==> config.mk <==
export PLATFORM = asap7
export DESIGN_NAME = fifo_read_ctrl_flat
export DESIGN_NICKNAME = d
export VERILOG_FILES = /design/src/rtl/fifo_read_ctrl_if.sv /design/src/rtl/fifo_read_ctrl.sv /design/src/flat_wrapper.sv
export SDC_FILE = /design/constraint.sdc
export NUM_CORES = 1
export LEC_CHECK = 0
export BUFFER_PORTS_ARGS = -buffer_cell BUFx3_ASAP7_75t_R
export CAP_MARGIN = 10
export CORE_ASPECT_RATIO = 0.7
export CORE_UTILIZATION = 35
export CORNER = TC
export CTS_CLUSTER_DIAMETER = 40
export DETAILED_ROUTE_END_ITERATION = 8
export HOLD_SLACK_MARGIN = 8.0
export PLACE_DENSITY = 0.59
export SKIP_CTS_REPAIR_TIMING = 1
export SLEW_MARGIN = 20
export SYNTH_ARGS = -nofsm -noshare
export SYNTH_HDL_FRONTEND = slang
export SYNTH_SLANG_ARGS = --single-unit
==> constraint.sdc <==
# times in ps, capacitances in fF
create_clock -name clk -period 620 [get_ports clk]
set_input_delay 62 -clock clk [delete_from_list [all_inputs] [get_ports clk]]
set_output_delay 62 -clock clk [all_outputs]
set_load 5 [all_outputs]
==> src/rtl/fifo_read_ctrl_if.sv <==
// FIFO read port plus downstream valid/ready stream seen by fifo_read_ctrl.
interface fifo_read_ctrl_if #(
  parameter int unsigned FIFO_WIDTH = 16
);
  logic                  empty;
  logic [FIFO_WIDTH-1:0] data_out;
  logic                  rd_en;
  logic [FIFO_WIDTH-1:0] m_data;
  logic                  m_valid;
  logic                  m_ready;

  // Controller side: drives the read request and the stream.
  modport master (
    input  empty, data_out, m_ready,
    output rd_en, m_data, m_valid
  );

  // FIFO/consumer side.
  modport slave (
    output empty, data_out, m_ready,
    input  rd_en, m_data, m_valid
  );
endinterface

==> src/rtl/fifo_read_ctrl.sv <==
// Read-side FIFO controller: issues reads, absorbs the one-cycle read latency
// in a 2-entry skid buffer and presents words on a valid/ready stream.
module fifo_read_ctrl #(
  parameter int unsigned FIFO_WIDTH = 16,
  parameter int unsigned CNT_WIDTH  = 16
) (
  input  logic                 clk,
  input  logic                 rst_n,
  input  logic                 enable,
  fifo_read_ctrl_if.master     bus,
  output logic [CNT_WIDTH-1:0] rd_count,
  output logic                 busy
);

  typedef enum logic [1:0] {
    BUF_EMPTY = 2'd0,
    BUF_ONE   = 2'd1,
    BUF_TWO   = 2'd2
  } buf_state_e;

  buf_state_e            buf_q, buf_d;
  logic                  inflight_q, inflight_d;
  logic [FIFO_WIDTH-1:0] head_q, head_d;
  logic [FIFO_WIDTH-1:0] tail_q, tail_d;
  logic [CNT_WIDTH-1:0]  rd_count_q, rd_count_d;

  logic                  pop;
  logic                  push;
  logic [2:0]            occupancy;
  logic                  rd_en;

  // Read request: only fetch when buffered + in-flight words, after this
  // cycle's pop, leave room for the word being requested.
  always_comb begin
    pop       = (buf_q != BUF_EMPTY) && bus.m_ready;
    push      = inflight_q;
    occupancy = {1'b0, buf_q} + {2'b00, inflight_q} - {2'b00, pop};
    rd_en     = rst_n && enable && !bus.empty && (occupancy <= 3'd1);
  end

  // Skid buffer next-state, in-flight tracking and delivered-word counter.
  always_comb begin
    buf_d      = buf_q;
    head_d     = head_q;
    tail_d     = tail_q;
    inflight_d = rd_en;
    rd_count_d = rd_count_q;
    if (pop) begin
      rd_count_d = rd_count_q + {{(CNT_WIDTH-1){1'b0}}, 1'b1};
    end
    unique case (buf_q)
      BUF_EMPTY: begin
        if (push) begin
          head_d = bus.data_out;
          buf_d  = BUF_ONE;
        end
      end
      BUF_ONE: begin
        if (push && pop) begin
          head_d = bus.data_out;
        end else if (push) begin
          tail_d = bus.data_out;
          buf_d  = BUF_TWO;
        end else if (pop) begin
          buf_d  = BUF_EMPTY;
        end
      end
      BUF_TWO: begin
        if (pop) begin
          head_d = tail_q;
          if (push) begin
            tail_d = bus.data_out;
          end else begin
            buf_d  = BUF_ONE;
          end
        end
      end
      default: buf_d = BUF_EMPTY;
    endcase
  end

  // State registers; reset discards in-flight and buffered words.
  always_ff @(posedge clk or negedge rst_n) begin
    if (!rst_n) begin
      buf_q      <= BUF_EMPTY;
      inflight_q <= 1'b0;
      head_q     <= '0;
      tail_q     <= '0;
      rd_count_q <= '0;
    end else begin
      buf_q      <= buf_d;
      inflight_q <= inflight_d;
      head_q     <= head_d;
      tail_q     <= tail_d;
      rd_count_q <= rd_count_d;
    end
  end

  assign bus.rd_en   = rd_en;
  assign bus.m_valid = (buf_q != BUF_EMPTY);
  assign bus.m_data  = head_q;
  assign rd_count    = rd_count_q;
  assign busy        = inflight_q || (buf_q != BUF_EMPTY);

  // The read gating guarantees a full buffer is never pushed without a pop.
  a_no_overflow: assert property (
    @(posedge clk) disable iff (!rst_n) !(push && (buf_q == BUF_TWO) && !pop)
  );

endmodule

==> src/flat_wrapper.sv <==
// flat-port wrapper written by rule: the top's interface ports become plain ports
module fifo_read_ctrl_flat 
#(
  parameter int unsigned FIFO_WIDTH = 16,
  parameter int unsigned CNT_WIDTH  = 16
)
  (clk, rst_n, enable, rd_count, busy, bus_empty, bus_data_out, bus_m_ready, bus_rd_en, bus_m_data, bus_m_valid);
  fifo_read_ctrl_if #(.FIFO_WIDTH(FIFO_WIDTH)) bus_i ();
  input  logic clk;
  input  logic rst_n;
  input  logic enable;
  output logic [CNT_WIDTH-1:0] rd_count;
  output logic busy;
  input wire logic [$bits(bus_i.empty)-1:0] bus_empty;
  input wire logic [$bits(bus_i.data_out)-1:0] bus_data_out;
  input wire logic [$bits(bus_i.m_ready)-1:0] bus_m_ready;
  output wire logic [$bits(bus_i.rd_en)-1:0] bus_rd_en;
  output wire logic [$bits(bus_i.m_data)-1:0] bus_m_data;
  output wire logic [$bits(bus_i.m_valid)-1:0] bus_m_valid;
  assign bus_i.empty = bus_empty;
  assign bus_i.data_out = bus_data_out;
  assign bus_i.m_ready = bus_m_ready;
  assign bus_rd_en = bus_i.rd_en;
  assign bus_m_data = bus_i.m_data;
  assign bus_m_valid = bus_i.m_valid;
  fifo_read_ctrl #(.FIFO_WIDTH(FIFO_WIDTH), .CNT_WIDTH(CNT_WIDTH)) u_core (.clk(clk), .rst_n(rst_n), .enable(enable), .bus(bus_i), .rd_count(rd_count), .busy(busy));
endmodule
### Yosys cells after proc, flatten, opt, wreduce, memory -nomap -nowiden

Index checks and enable logic that the tools add are counted.

| operators by class | value |
|---|---|
| reductions and logical operators | 14 |
| add/sub/neg operators | 3 |
| eq/ne operators | 8 |
| muxes and demuxes | 15 |
| magnitude comparators | 1 |

Operators with widths:

| cell | number |
|---|---|
| two-way mux 16 bit | 6 |
| case mux 16 bit (3 select lines) | 1 |
| case mux 16 bit (2 select lines) | 1 |
| adder 16 x 1 -> 16 bit (second input constant) | 1 |
| two-way mux 2 bit | 6 |
| inequality test 2 x 1 -> 1 bit (second input constant) | 3 |
| case mux 2 bit (3 select lines) | 1 |
| logical AND 1 bit | 5 |
| AND reduction 5 bit | 1 |
| inequality test 2 bit (second input constant) | 2 |
| AND reduction 4 bit | 1 |
| nonzero test 2 bit | 2 |
| adder 2 x 1 -> 3 bit | 1 |
| less-or-equal comparator 3 x 1 -> 1 bit (second input constant) | 1 |
| inequality test 3 x 1 -> 1 bit (second input constant) | 1 |
| AND reduction 3 bit | 1 |
| nonzero test 3 bit | 1 |
| subtractor 3 x 1 -> 3 bit | 1 |
| equality test 2 x 1 -> 1 bit (second input constant) | 1 |
| equality test 2 bit (second input constant) | 1 |
| logical NOT 2 bit | 1 |
| logical NOT 1 bit | 1 |
| logical OR 1 bit | 1 |

| storage, ports and cells | value |
|---|---|
| output and inout port bits | 35 |
| register bits after elaboration | 51 |
| bits of input ports | 21 |

### Logic depth before layout (Yosys ltp)

Gate-level depths: netlist of run 1.

| logic depth | value |
|---|---|
| depth after elaboration | 6 |
| depth in mapped cells | 6 |
| depth with buffers taken out | 4 |

### Least setup slack after synthesis of run 1

OpenSTA, ideal clock, no wires.

| timing path | value |
|---|---|
| path kind | register to register |
| start point | reg u_core.buf_q[0] |
| end point | reg u_core.rd_count_q[9], in the netlist u_core.rd_count[9] |
| clock period less this slack | 260.7 ps |
| path buffers | 1 |
| setup time | 27.9 ps |
| slack | 359.3 ps |
| cell stages (with the launch flop) | 6 |
| arrival | 232.7 ps |
| data required time | 592.1 ps |
| cell sequence | DFFASRHQNx1 AND2x4 OR5x1 BUFx3 OR4x1 XNOR2x1 |

| between the ends | value |
|---|---|
| word-level cells in the longest chain between the ends | 2 |

Ends and longest elaborated chain:

| item | line | source |
|---|---|---|
| start, declared | fifo_read_ctrl.sv:21 | `buf_state_e buf_q, buf_d;` |
| start signal, assigned | fifo_read_ctrl.sv:91 | `buf_q <= buf_d;` |
| nonzero test 2 bit | fifo_read_ctrl.sv:35 | `pop = (buf_q != BUF_EMPTY) && bus.m_ready;` |
| logical AND 1 bit | fifo_read_ctrl.sv:35 |  |
| end signal, assigned | fifo_read_ctrl.sv:95 | `rd_count_q <= rd_count_d;` |
| end, declared | fifo_read_ctrl.sv:25 | `logic [CNT_WIDTH-1:0] rd_count_q, rd_count_d;` |

Every way passes these cells.
A chain may end at the register's enable or synchronous reset.

### Worst setup path after layout of run 1

| timing path | value |
|---|---|
| start point | reg u_core.buf_q[1] |
| end point | out bus_rd_en |

| between the ends | value |
|---|---|
| word-level cells in the longest chain between the ends | 5 |

Ends and longest elaborated chain:

| item | line | source |
|---|---|---|
| branches (longest 2 deep; another with adder 2 x 1 -> 3 bit) | -- |  |
| subtractor 3 x 1 -> 3 bit * | fifo_read_ctrl.sv:37 | `occupancy = {1'b0, buf_q} + {2'b00, inflight_q} - {2'b00, pop};` |
| less-or-equal comparator 3 x 1 -> 1 bit * | fifo_read_ctrl.sv:38 | `rd_en = rst_n && enable && !bus.empty && (occupancy <= 3'd1);` |
| logical AND 1 bit * | fifo_read_ctrl.sv:38 |  |
| end, declared | flat_wrapper.sv:17 | `output wire logic [$bits(bus_i.rd_en)-1:0] bus_rd_en;` |

Mark *: on every way between the ends.

==> results of run 1 <==
-- per-layer routing --
layer	vias up	GRT usage [%]	wire (um)
M7	-	0	0
M6	0	0	0
M5	0	2.40	36
M4	46	2.34	65
M3	129	11.9	376
M2	1538	13.6	326
M1	1036	-	-
-- power breakdown --
part           total [mW]  internal, mW  switching (mW)
sequential          0.136         0.119          0.0166
clock              0.0572        0.0270          0.0301
combinational       0.123        0.0541          0.0691
total               0.316         0.200           0.116
-- worst max-delay path by stage --
stage | from | endpoint | slack [ps] | cells past startpoint
final | u_core.buf_q[1] | bus_rd_en | 213 | 5
after global routing | u_core.buf_q[1] | bus_rd_en | 193 | 5
after floorplan | u_core.buf_q[0] | u_core.rd_count[9] | 359 | 5
after CTS | u_core.buf_q[1] | bus_rd_en | 211 | 5
after global placement | u_core.buf_q[1] | u_core.tail_q[6] | 215 | 3
after detailed placement | u_core.buf_q[1] | u_core.tail_q[5] | 215 | 3
-- kinds of logic (layout without fill, tap and decap cells) --
| kind of cell | count (synthesis) | after routing |
|---|---|---|
| simple gates | 53 | 53 |
| buf+inv | 69 | 117 |
| flops | 51 | 51 |
| xor+xnor | 12 | 12 |
| compound gates | 86 | 86 |
| other cells | 1 | 51 |
-- worst max-delay path: cells and delay by family, from the launching register on --
kind                   cells  cell delay (ps)
buffers and inverters      2               72
and+or+nand+nor            1               38
AOI/OAI and AO/OA          2               45
DFF                        1              129
-- cell usage in the layout (no fill, tap or decap), drive strengths merged --
| master | n |
|---|---|
| NOR2 | 3 |
| AOI21 | 13 |
| OAI21 | 23 |
| AND2 | 6 |
| AO21 | 2 |
| AND3 | 1 |
| OR2 | 4 |
| INV | 54 |
| AND4 | 1 |
| XNOR2 | 12 |
| AO211 | 16 |
| OR3 | 27 |
| BUF | 63 |
| OR4 | 5 |
| AO32 | 1 |
| OA21 | 29 |
| OAI22 | 1 |
| OA211 | 1 |
| DFFASRHQN | 51 |
| TIEHI | 51 |
| OR5 | 2 |
| NAND2 | 4 |
-- registers in the layout, summed over array words and instances (netlist names) --
register,count
u_core.buf_q,2
u_core.bus.m_data,16
u_core.inflight_q,1
u_core.rd_count,16
u_core.tail_q,16
-- stage by stage --
| step | setup slack [ps] | std cells |
|---|---|---|
| 2_1_floorplan | 359 | 322 |
| 3_3_place_gp | 215 | 428 |
| 3_5_place_dp | 215 | 428 |
| 4_1_cts | 211 | 436 |
| 5_1_grt | 193 | 436 |
| 6_report | 213 | 436 |
-- final cells by class --
class,instances,area (um2)
fillers,621,65.5
flip-flops and latches,51,19.3
multi-input cells,151,18.3
repair buffers,55,4.81
inverters,54,2.38
tie cells,51,2.23
well taps,66,1.92
clock buffers,8,0.933
==> tab_implementation.tex, run 1 <==
\begin{tabular}{lr}
\hline
Metric & Value \\
\hline
\multicolumn{2}{l}{\textbf{Power and ir drop}} \\
\quad Maximum ir drop on the vdd rail & roughly 1400 uV \\
\quad Sum of internal, switching and leakage power & about 0.32 mW \\
\quad Power per Cell Area & 6330 nW/um2 \\
\quad Reported leakage power & $\sim$32 nW \\
\multicolumn{2}{l}{\textbf{Synthesis}} \\
\quad Post-synthesis async set-or-reset flop share & 100\% \\
\quad Post-Synthesis Cell Area & about 41 um2 \\
\quad Prevailing post-synth register cell & DFFASRHQNx1 \\
\quad Library cell with the largest summed area after synthesis & DFFASRHQNx1 \\
\quad Share of the synthesized area in compound gates (AO/OA/AOI/OAI) & about 28\% \\
\quad Avg Inst Size Synth & 0.152 um2 \\
\quad Simple-gate portion of the synthesized area & approximately an eighth \\
\quad Post-synth top cells & INVx1, DFFASRHQNx1, OA21x2 \\
\quad Library cell with the highest instance count after synthesis & INVx1 \\
\quad Top area cells in the synthesized netlist & DFFASRHQNx1, AO211x2, OA21x2 \\
\quad Gate Count Post-Synth & roughly 270 \\
\quad Sequential fraction of the synthesis area & about 47\% \\
\quad Distinct cells, synth & 29 \\
\quad Dominant combinational cell family by area after synthesis & compound AO/OA/AOI/OAI gates \\
\quad Fraction of synthesized cell area in xor and xnor cells & 4.79\% \\
\quad Number of synthesized register bits & 51 \\
\quad Proportion of netlist area held by the largest area contributor & around 47\% \\
\quad Total number of yosys warnings & 1 \\
\quad Synthesized-area fraction occupied by adder cells & 0\% \\
\multicolumn{2}{l}{\textbf{Place}} \\
\quad GP Congestion & $\sim$0.53 \\
\quad Placed inst area & between 40 and 50 um2 \\
\quad PortBufs & 55 \\
\quad Hpwl dp & approximately 570 um \\
\multicolumn{2}{l}{\textbf{Detailed routing}} \\
\quad Total number of vias & 2749 \\
\quad Initial DRC count & 34 \\
\quad Routed len/inst & 1.85 um \\
\quad Remaining design rule violation count & 0 \\
\quad Number of search-and-repair iterations in the first detailed-routing pass & 4 \\
\quad Antenna viol nets, final & 0 \\
\quad Avg Vias per Cell & approximately 6.3 \\
\quad Routed wire length & about 800 um \\
\multicolumn{2}{l}{\textbf{Die}} \\
\quad Floorplan die area & around 170 um2 \\
\quad Die W & $\sim$15 um \\
\quad \# IOs & 56 \\
\quad CORE AREA & around 120 um2 \\
\quad Die boundary height & 11.1 um \\
\quad Initial core utilization & $\sim$36\% \\
\quad Number of cell rows & 33 \\
\multicolumn{2}{l}{\textbf{Global route}} \\
\quad Via count of the first global-routing pass & between 2k and 3k \\
\quad Pin count of the biggest net entering global routing & 53 \\
\quad First-pass GRT wire length & between 1000 and 1500 um \\
\quad Residual overflow from global routing & 0 \\
\quad GRT Util Overall & slightly above 6\% \\
\multicolumn{2}{l}{\textbf{CTS}} \\
\quad Clock insertion delay at the later pin of the skew report & approximately 58 ps \\
\quad CTS Sinks & 51 \\
\quad CTS tree & done \\
\quad CTS Buf Count & 5 \\
\quad Clock slew at reported path FFs & 27 ps \\
\quad Buffers from clock root to sink, at most & 2 \\
\quad Root buffer selected by CTS & BUFx4 \\
\quad Number of H-tree levels & 2 \\
\multicolumn{2}{l}{\textbf{Timing}} \\
\quad Clock skew after layout & $\sim$2.8 ps \\
\quad Final hold slack & 18.2 ps \\
\quad Setup TNS after final layout & 0 ps \\
\quad Worst Max-Slew Pin Slew & around 210 ps \\
\quad Final slew viol count & 0 \\
\quad Final Hold Fails & 0 \\
\quad Unrepaired setup endpoints after global routing & false \\
\quad Fraction of the cycle the final worst path needs & 65.6\% \\
\quad Final critical delay including setup and external delays & around 410 ps \\
\quad Maximum clock frequency & roughly 2500 MHz \\
\quad Final setup violation count & 0 \\
\quad Slew margin rel. & 35.8\% \\
\multicolumn{2}{l}{\textbf{Finish}} \\
\quad Count of nets after finishing & between 300 and 400 \\
\quad Final core utilization & 43.2\% \\
\quad Final Instance Area & 49.9 um2 \\
\quad Final antenna diode count & 0 \\
\quad Syn-to-layout area delta & 20.7\% \\
\quad Proportion of layout cells with a drive suffix above 1 & 34.9\% \\
\multicolumn{2}{l}{\textbf{Critical path}} \\
\quad Maximum fanout encountered on the critical timing path & 22 \\
\quad Kind of end point of the critical path & primary output \\
\quad Cells on worst reg2reg path & 3 \\
\quad Worst path arrival time & 345 ps \\
\quad Data required time at the worst endpoint & 558 ps \\
\quad Crit Path Category & reg -> out \\
\quad Largest stage delay on the critical path & around 130 ps \\
\quad Reg2reg start & u\_core.buf\_q[1] \\
\quad Reg-to-Reg End & u\_core.tail\_q[5] \\
\quad Setup slack of the most critical reg-to-reg path & 215 ps \\
\quad Nature of the critical path startpoint & register \\
\quad Cell Chain, Critical Path & INVx1 -> OA21x2 -> OAI22x1 -> AND4x1 -> BUFx3 \\
\quad Worst path slowest cell & DFFASRHQNx1 \\
\multicolumn{2}{l}{\textbf{Worst hold path}} \\
\quad Type of the worst min-delay path & in -> reg \\
\quad Destination of the worst hold path & u\_core.inflight\_q \\
\quad Worst hold path startpoint & enable \\
\quad Worst hold stages & 2 \\
\multicolumn{2}{l}{\textbf{Outcome}} \\
\quad Run status & finished clean \\
\multicolumn{2}{l}{\textbf{Flow run}} \\
\quad Max\_cap viols & 0 \\
\hline
\end{tabular}
Note: power is estimated with default switching activity, not from simulation.
==> run 2, diff against run 1 <==
--- a/config.mk
+++ b/config.mk
@@ -13,7 +13,7 @@
 export CTS_CLUSTER_DIAMETER = 40
 export DETAILED_ROUTE_END_ITERATION = 8
 export HOLD_SLACK_MARGIN = 8.0
-export PLACE_DENSITY = 0.59
+export PLACE_DENSITY = 0.61
 export SKIP_CTS_REPAIR_TIMING = 1
 export SLEW_MARGIN = 20
 export SYNTH_ARGS = -nofsm -noshare
==> constraint.sdc (replaced) <==
# times in ps, capacitances in fF
create_clock -name clk -period 350 [get_ports clk]
set_input_delay 35 -clock clk [delete_from_list [all_inputs] [get_ports clk]]
set_output_delay 35 -clock clk [all_outputs]
set_load 5 [all_outputs]
==> run 2 against run 1 <==
  * Hold slack lost 7.3 ps
  * Power grew 73%
  * Critical path depth is the same
  * Setup slack lost 190 ps
  * Design area grew 3.3%
  * Wire length grew 1.4%
  * Register-to-register slack lost 160 ps
  * Flip-flop and latch count is the same
  * Sequential power grew 75%
  * Die area is the same
  * Largest cell class unchanged
  * Largest power group unchanged
==> tab_implementation.tex, run 2 (synthesis gave the netlist of run 1 again) <==
\begin{tabular}{lr}
\hline
Metric & Value \\
\hline
\multicolumn{2}{l}{\textbf{Outcome}} \\
\quad Run status & finished clean \\
\multicolumn{2}{l}{\textbf{Finish}} \\
\quad Number of filler cells placed in the layout & 597 \\
\quad Syn-to-layout area delta & 24.7\% \\
\quad Area of the multi-input gates & 18.3 um2 \\
\quad Final Instance Area & $\sim$52 um2 \\
\quad Most common library cell in the layout ignoring fill and taps & BUFx3 \\
\quad Count of nets after finishing & slightly above 400 \\
\quad Final antenna diode count & 0 \\
\quad Highest-count cells in the layout ignoring fill and taps & BUFx3, INVx1, DFFASRHQNx1, TIEHIx1, OA21x2 \\
\quad Area occupied by registers & $\sim$19 um2 \\
\quad Proportion of layout cells with a drive suffix above 1 & 38.8\% \\
\multicolumn{2}{l}{\textbf{Timing}} \\
\quad Final critical delay including setup and external delays & around 330 ps \\
\quad Slew margin rel. & 48.0\% \\
\quad Fraction of the cycle the final worst path needs & between 90\% and 100\% \\
\quad Final setup violation count & 0 \\
\quad Maximum clock frequency & $\sim$3000 MHz \\
\quad Clock skew after layout & 4.06 ps \\
\quad Setup TNS after final layout & 0 ps \\
\quad Final slew viol count & 0 \\
\quad Worst Max-Slew Pin Slew & roughly 170 ps \\
\quad Final Hold Fails & 0 \\
\quad Unrepaired setup endpoints after global routing & false \\
\multicolumn{2}{l}{\textbf{Critical path}} \\
\quad Maximum fanout encountered on the critical timing path & 18 \\
\quad Kind of end point of the critical path & primary output \\
\quad Data required time at the worst endpoint & about 320 ps \\
\quad Nature of the critical path startpoint & register \\
\quad Crit Path Category & reg -> out \\
\quad Worst path arrival time & around 300 ps \\
\multicolumn{2}{l}{\textbf{Detailed routing}} \\
\quad Total number of vias & about 2.8k \\
\quad Routed wire length & roughly 800 um \\
\quad Remaining design rule violation count & 0 \\
\quad Number of search-and-repair iterations in the first detailed-routing pass & 3 \\
\quad Avg Vias per Cell & around 6.1 \\
\quad Routed len/inst & between 1.5 and 2 um \\
\quad Antenna viol nets, final & 0 \\
\quad Initial DRC count & 82 \\
\multicolumn{2}{l}{\textbf{Die}} \\
\quad \# IOs & between 50 and 60 \\
\quad Number of cell rows & 33 \\
\quad Floorplan die area & between 150 and 200 um2 \\
\quad Initial core utilization & a little over a third \\
\quad Die boundary height & approximately 11 um \\
\quad CORE AREA & 115 um2 \\
\quad Die W & roughly 15 um \\
\multicolumn{2}{l}{\textbf{Global route}} \\
\quad Via count of the first global-routing pass & $\sim$2.6k \\
\quad First-pass GRT wire length & $\sim$1300 um \\
\quad Busiest grt layer & M2 \\
\quad GRT Util Overall & slightly above 6\% \\
\quad M3 track demand over resource & a little under an eighth \\
\quad Residual overflow from global routing & 0 \\
\quad Pin count of the biggest net entering global routing & 52 \\
\quad M4 track demand over resource & 2.03\% \\
\quad M2 usage & between 10 and 15\% \\
\multicolumn{2}{l}{\textbf{Flow run}} \\
\quad Max\_cap viols & 0 \\
\multicolumn{2}{l}{\textbf{Place}} \\
\quad Hpwl dp & 586 um \\
\quad GP Congestion & around 0.54 \\
\quad Placed inst area & approximately 50 um2 \\
\quad PortBufs & between 50 and 60 \\
\multicolumn{2}{l}{\textbf{Power and ir drop}} \\
\quad Switching portion of total power & $\sim$38\% \\
\quad Sum of internal, switching and leakage power & 0.546 mW \\
\quad Switching power total & approximately 0.21 mW \\
\quad Maximum ir drop on the vdd rail & 2060 uV \\
\quad Sequential Power Share & between 40\% and 50\% \\
\quad Gate power share & about two fifths \\
\quad Internal Power & about 0.34 mW \\
\quad Reported leakage power & $\sim$34 nW \\
\quad Power per Cell Area & 10600 nW/um2 \\
\quad Clock power share & around 15\% \\
\multicolumn{2}{l}{\textbf{CTS}} \\
\quad Buffers from clock root to sink, at most & 2 \\
\quad Clock slew at reported path FFs & approximately 27 ps \\
\quad Number of H-tree levels & 2 \\
\quad CTS Buf Count & 5 \\
\quad CTS tree & done \\
\quad Clock insertion delay at the later pin of the skew report & approximately 58 ps \\
\quad CTS Sinks & around 50 \\
\quad Root buffer selected by CTS & BUFx4 \\
\multicolumn{2}{l}{\textbf{Worst hold path}} \\
\quad Type of the worst min-delay path & in -> reg \\
\hline
\end{tabular}
==> run 2: changes by cell type in the layout (fill, tap and decap cells not counted), sizes merged <==
cell and change:
BUF +23, INV +1
==> run 2: path summary, 6_finish.rpt <==
path / slack (ps) / from / endpoint / cells past startpoint
max: 19 / u_core.buf_q[0] / bus_rd_en / 5
min: 11 / bus_empty / u_core.inflight_q / 4
max reg2reg: 56 / u_core.buf_q[0] / u_core.tail_q[12] / 4
min reg2reg: 54 / u_core.tail_q[15] / u_core.tail_q[15] / 1
max in group asynchronous: 279 / rst_n / u_core.bus.m_data[7] / 3
min in group asynchronous: 27 / rst_n / u_core.inflight_q / 3
==> run 2: per-stage QoR <==
stage          utilization, %  cells  setup WS [ps]  hold WS, ps
6_report                 44.7    460           18.8         10.9
5_1_grt                  44.7    460           5.59         9.04
4_1_cts                  43.5    441           14.9        -11.6
3_5_place_dp             42.9    434           55.7         55.6
3_3_place_gp             42.9    434           65.4         55.1
2_1_floorplan               -    322           89.3         13.8
==> run 2: worst max-delay path: stages, from the launching register on <==
cell         delay, ps
DFFASRHQNx1         83
INVx2               45
OA21x2              35
OAI22x1             13
AND4x1              36
BUFx3               26
==> run 2: layer usage <==
metal	part of all wire, %	wire length [um]
M7	0	0
M6	0	0
M5	3.8	31
M4	7.2	59
M3	46	375
M2	43	350
==> run 2: power groups by stage <==
stage | clock [mW] | combinational [mW] | sequential, mW
2_1_floorplan | 0 | 0.162 | 0.239
3_3_place_gp | 0 | 0.222 | 0.242
3_5_place_dp | 0 | 0.223 | 0.243
4_1_cts | 0.0861 | 0.223 | 0.238
5_1_grt | 0.0898 | 0.235 | 0.241
6_report | 0.0834 | 0.225 | 0.238
==> run 2: layout make-up <==
| type | instances | area share (%) |
|---|---|---|
| clock buffers | 6 | 1.13 |
| clock inverters | 1 | 0.141 |
| inverters | 54 | 4.61 |
| multi-input cells | 151 | 35.5 |
| flip-flops and latches | 51 | 37.5 |
| well taps | 66 | 3.73 |
| tie cells | 51 | 4.33 |
| repair buffers | 80 | 13.0 |
==> run 3, diff against run 2 <==
--- a/config.mk
+++ b/config.mk
@@ -7,13 +7,16 @@
 export LEC_CHECK = 0
 export BUFFER_PORTS_ARGS = -buffer_cell BUFx3_ASAP7_75t_R
 export CAP_MARGIN = 10
+export CELL_PAD_IN_SITES_DETAIL_PLACEMENT = 2
+export CELL_PAD_IN_SITES_GLOBAL_PLACEMENT = 2
 export CORE_ASPECT_RATIO = 0.7
+export CORE_MARGIN = 1
 export CORE_UTILIZATION = 35
 export CORNER = TC
 export CTS_CLUSTER_DIAMETER = 40
 export DETAILED_ROUTE_END_ITERATION = 8
 export HOLD_SLACK_MARGIN = 8.0
-export PLACE_DENSITY = 0.61
+export PLACE_DENSITY = 0.82
 export SKIP_CTS_REPAIR_TIMING = 1
 export SLEW_MARGIN = 20
 export SYNTH_ARGS = -nofsm -noshare
==> run 3 against run 2 <==
  * Flip-flop and latch count unchanged
  * Highest routed layer unchanged
  * Power up 4.1%
  * Non-clock buffer count unchanged
==> tab_implementation.tex, run 3 (synthesis gave the netlist of run 1 again) <==
\begin{tabular}{lr}
\hline
Metric & Value \\
\hline
\multicolumn{2}{l}{\textbf{Critical path}} \\
\quad Kind of end point of the critical path & primary output \\
\quad Kind of cell adding the most delay to the critical path & buffers and inverters \\
\quad Crit Path Category & reg -> out \\
\quad Setup slack of the most critical reg-to-reg path & 51 ps \\
\quad Most Frequent Cell on Critical Path & BUFx3 \\
\quad Worst path slowest cell & DFFASRHQNx1 \\
\quad Largest stage delay on the critical path & about 65 ps \\
\quad Maximum fanout encountered on the critical timing path & 21 \\
\quad Cell Chain, Critical Path & BUFx3 -> INVx1 -> OA21x2 -> OAI22x1 -> AND4x1 -> BUFx3 \\
\quad Data required time at the worst endpoint & about 320 ps \\
\quad Worst path arrival time & 300 ps \\
\quad Nature of the critical path startpoint & register \\
\quad Buffers and inverters on the worst path & 3 \\
\multicolumn{2}{l}{\textbf{Place}} \\
\quad GP Congestion & 0.514 \\
\quad Placed cell count & around 430 \\
\quad PortBufs & 55 \\
\quad Hpwl dp & around 640 um \\
\multicolumn{2}{l}{\textbf{Finish}} \\
\quad Post-layout instance count excluding filler cells & $\sim$460 \\
\quad Count of nets after finishing & about 420 \\
\quad Proportion of layout cells with a drive suffix above 1 & roughly two fifths \\
\quad Final antenna diode count & 0 \\
\quad Most common library cell in the layout ignoring fill and taps & BUFx3 \\
\quad Syn-to-layout area delta & 25.3\% \\
\quad Number of filler cells placed in the layout & about 730 \\
\quad Final core utilization & about 45\% \\
\quad Highest-count cells in the layout ignoring fill and taps & BUFx3, INVx1, DFFASRHQNx1, TIEHIx1, OA21x2 \\
\multicolumn{2}{l}{\textbf{Power and ir drop}} \\
\quad Maximum ir drop on the vdd rail & around 2400 uV \\
\quad Switching power total & 0.210 mW \\
\quad Power per Cell Area & between 10000 and 15000 nW/um2 \\
\quad Internal Power & 0.358 mW \\
\quad Gate power share & between 30 and 40\% \\
\quad Clock power share & 18.0\% \\
\quad Sequential Power Share & a little over two fifths \\
\quad Reported leakage power & between 30 and 40 nW \\
\quad Switching portion of total power & between 30\% and 40\% \\
\multicolumn{2}{l}{\textbf{Die}} \\
\quad CORE AREA & $\sim$120 um2 \\
\quad Die W & approximately 15 um \\
\quad Die boundary height & between 10 and 15 um \\
\quad \# IOs & between 50 and 60 \\
\quad Number of cell rows & 33 \\
\quad Initial core utilization & 35.8\% \\
\quad Floorplan die area & 166 um2 \\
\multicolumn{2}{l}{\textbf{Global route}} \\
\quad M4 track demand over resource & approximately 2.5\% \\
\quad Pin count of the biggest net entering global routing & 52 \\
\quad Via count of the first global-routing pass & approximately 2.8k \\
\quad Busiest grt layer & M2 \\
\quad Residual overflow from global routing & 0 \\
\quad M3 track demand over resource & between 10\% and 20\% \\
\quad M2 usage & between 10\% and 20\% \\
\quad First-pass GRT wire length & 1430 um \\
\quad GRT Util Overall & 6.86\% \\
\multicolumn{2}{l}{\textbf{Timing}} \\
\quad Setup TNS after final layout & 0 ps \\
\quad Final Hold Fails & 0 \\
\quad Unrepaired setup endpoints after global routing & false \\
\quad Final slew viol count & 0 \\
\quad Slew margin rel. & between 40 and 50\% \\
\quad Worst Max-Slew Pin Slew & 170 ps \\
\quad Final setup violation count & 0 \\
\quad Fraction of the cycle the final worst path needs & 95.7\% \\
\quad Maximum clock frequency & roughly 3000 MHz \\
\quad Final critical delay including setup and external delays & 335 ps \\
\quad Clock skew after layout & slightly above 3 ps \\
\multicolumn{2}{l}{\textbf{CTS}} \\
\quad CTS Sinks & 51 \\
\quad Buffers from clock root to sink, at most & 2 \\
\quad CTS Buf Count & 5 \\
\quad Number of H-tree levels & 2 \\
\quad Root buffer selected by CTS & BUFx4 \\
\quad CTS tree & done \\
\quad Clock slew at reported path FFs & 28 ps \\
\quad Clock insertion delay at the later pin of the skew report & between 50 and 60 ps \\
\multicolumn{2}{l}{\textbf{Detailed routing}} \\
\quad Initial DRC count & around 70 \\
\quad Antenna viol nets, final & 0 \\
\quad Length of routed wiring on M2 & 401 um \\
\quad Number of search-and-repair iterations in the first detailed-routing pass & 3 \\
\quad Routed len/inst & 2.04 um \\
\quad Avg Vias per Cell & 6.36 \\
\quad Routed wire length & about 940 um \\
\quad M4 Routed Length & 73 um \\
\quad M3 wire len & around 440 um \\
\quad Total number of vias & just under 3k \\
\quad Remaining design rule violation count & 0 \\
\multicolumn{2}{l}{\textbf{Worst hold path}} \\
\quad Type of the worst min-delay path & in -> reg \\
\multicolumn{2}{l}{\textbf{Outcome}} \\
\quad Run status & finished clean \\
\multicolumn{2}{l}{\textbf{Flow run}} \\
\quad Max\_cap viols & 0 \\
\hline
\end{tabular}
[run 3: through the flow]
| stage | area [um2] | setup WS [ps] | total power [mW] | hold slack, ps |
|---|---|---|---|---|
| 2_1_floorplan | 43.6 | 89.3 | 0.402 | 13.8 |
| 3_3_place_gp | 49.5 | 57.9 | 0.464 | 55.5 |
| 3_5_place_dp | 49.5 | 54.8 | 0.468 | 56.2 |
| 4_1_cts | 50.5 | 14.2 | 0.568 | -12.5 |
| 5_1_grt | 51.8 | 4.20 | 0.590 | 9.71 |
| 6_report | 51.8 | 15.2 | 0.568 | 11.7 |
[run 3: worst reg2reg max path, stage delays in order (launching register included)]
cell and delay (ps):
DFFASRHQNx1 65, BUFx3 42, OA211x2 71, NOR2x2 70, OAI21x1 33
[run 3: power by group through the flow]
stage	clock (mW)	combinational (mW)	sequential (mW)
floorplan	0	0.162	0.239
global placement	0	0.222	0.243
detailed placement	0	0.224	0.244
CTS	0.105	0.225	0.239
global route	0.110	0.237	0.242
finish	0.103	0.227	0.239
[run 3: layer usage]
| layer | share of wire, % | up-vias |
|---|---|---|
| M5 | 3.2 | 0 |
| M2 | 43 | 1654 |
| M6 | 0 | 0 |
| M7 | 0 | - |
| M3 | 46 | 152 |
| M4 | 7.7 | 45 |
| M1 | - | 1083 |
[run 3: path summary, 6_finish.rpt]
check / start / endpoint / depth (start not counted)
worst max-delay path: u_core.buf_q[1] / bus_rd_en / 6
worst min-delay path: bus_data_out[12] / u_core.bus.m_data[12] / 4
worst max register to register: u_core.buf_q[1] / u_core.bus.m_data[6] / 4
worst min register to register: u_core.tail_q[14] / u_core.tail_q[14] / 1
max in group asynchronous: rst_n / u_core.tail_q[14] / 3
min in group asynchronous: rst_n / u_core.rd_count[14] / 3
[run 3: cell type report]
class / instances / area [um2] / area share, %
Clock buffer: 8 / 0.933 / 1.80
Inverter: 54 / 2.38 / 4.58
Sequential cell: 51 / 19.3 / 37.3
Timing Repair Buffer: 80 / 6.72 / 13.0
Tap cell: 66 / 1.92 / 3.71
Tie cell: 51 / 2.23 / 4.30
Multi-Input combinational cell: 151 / 18.3 / 35.3
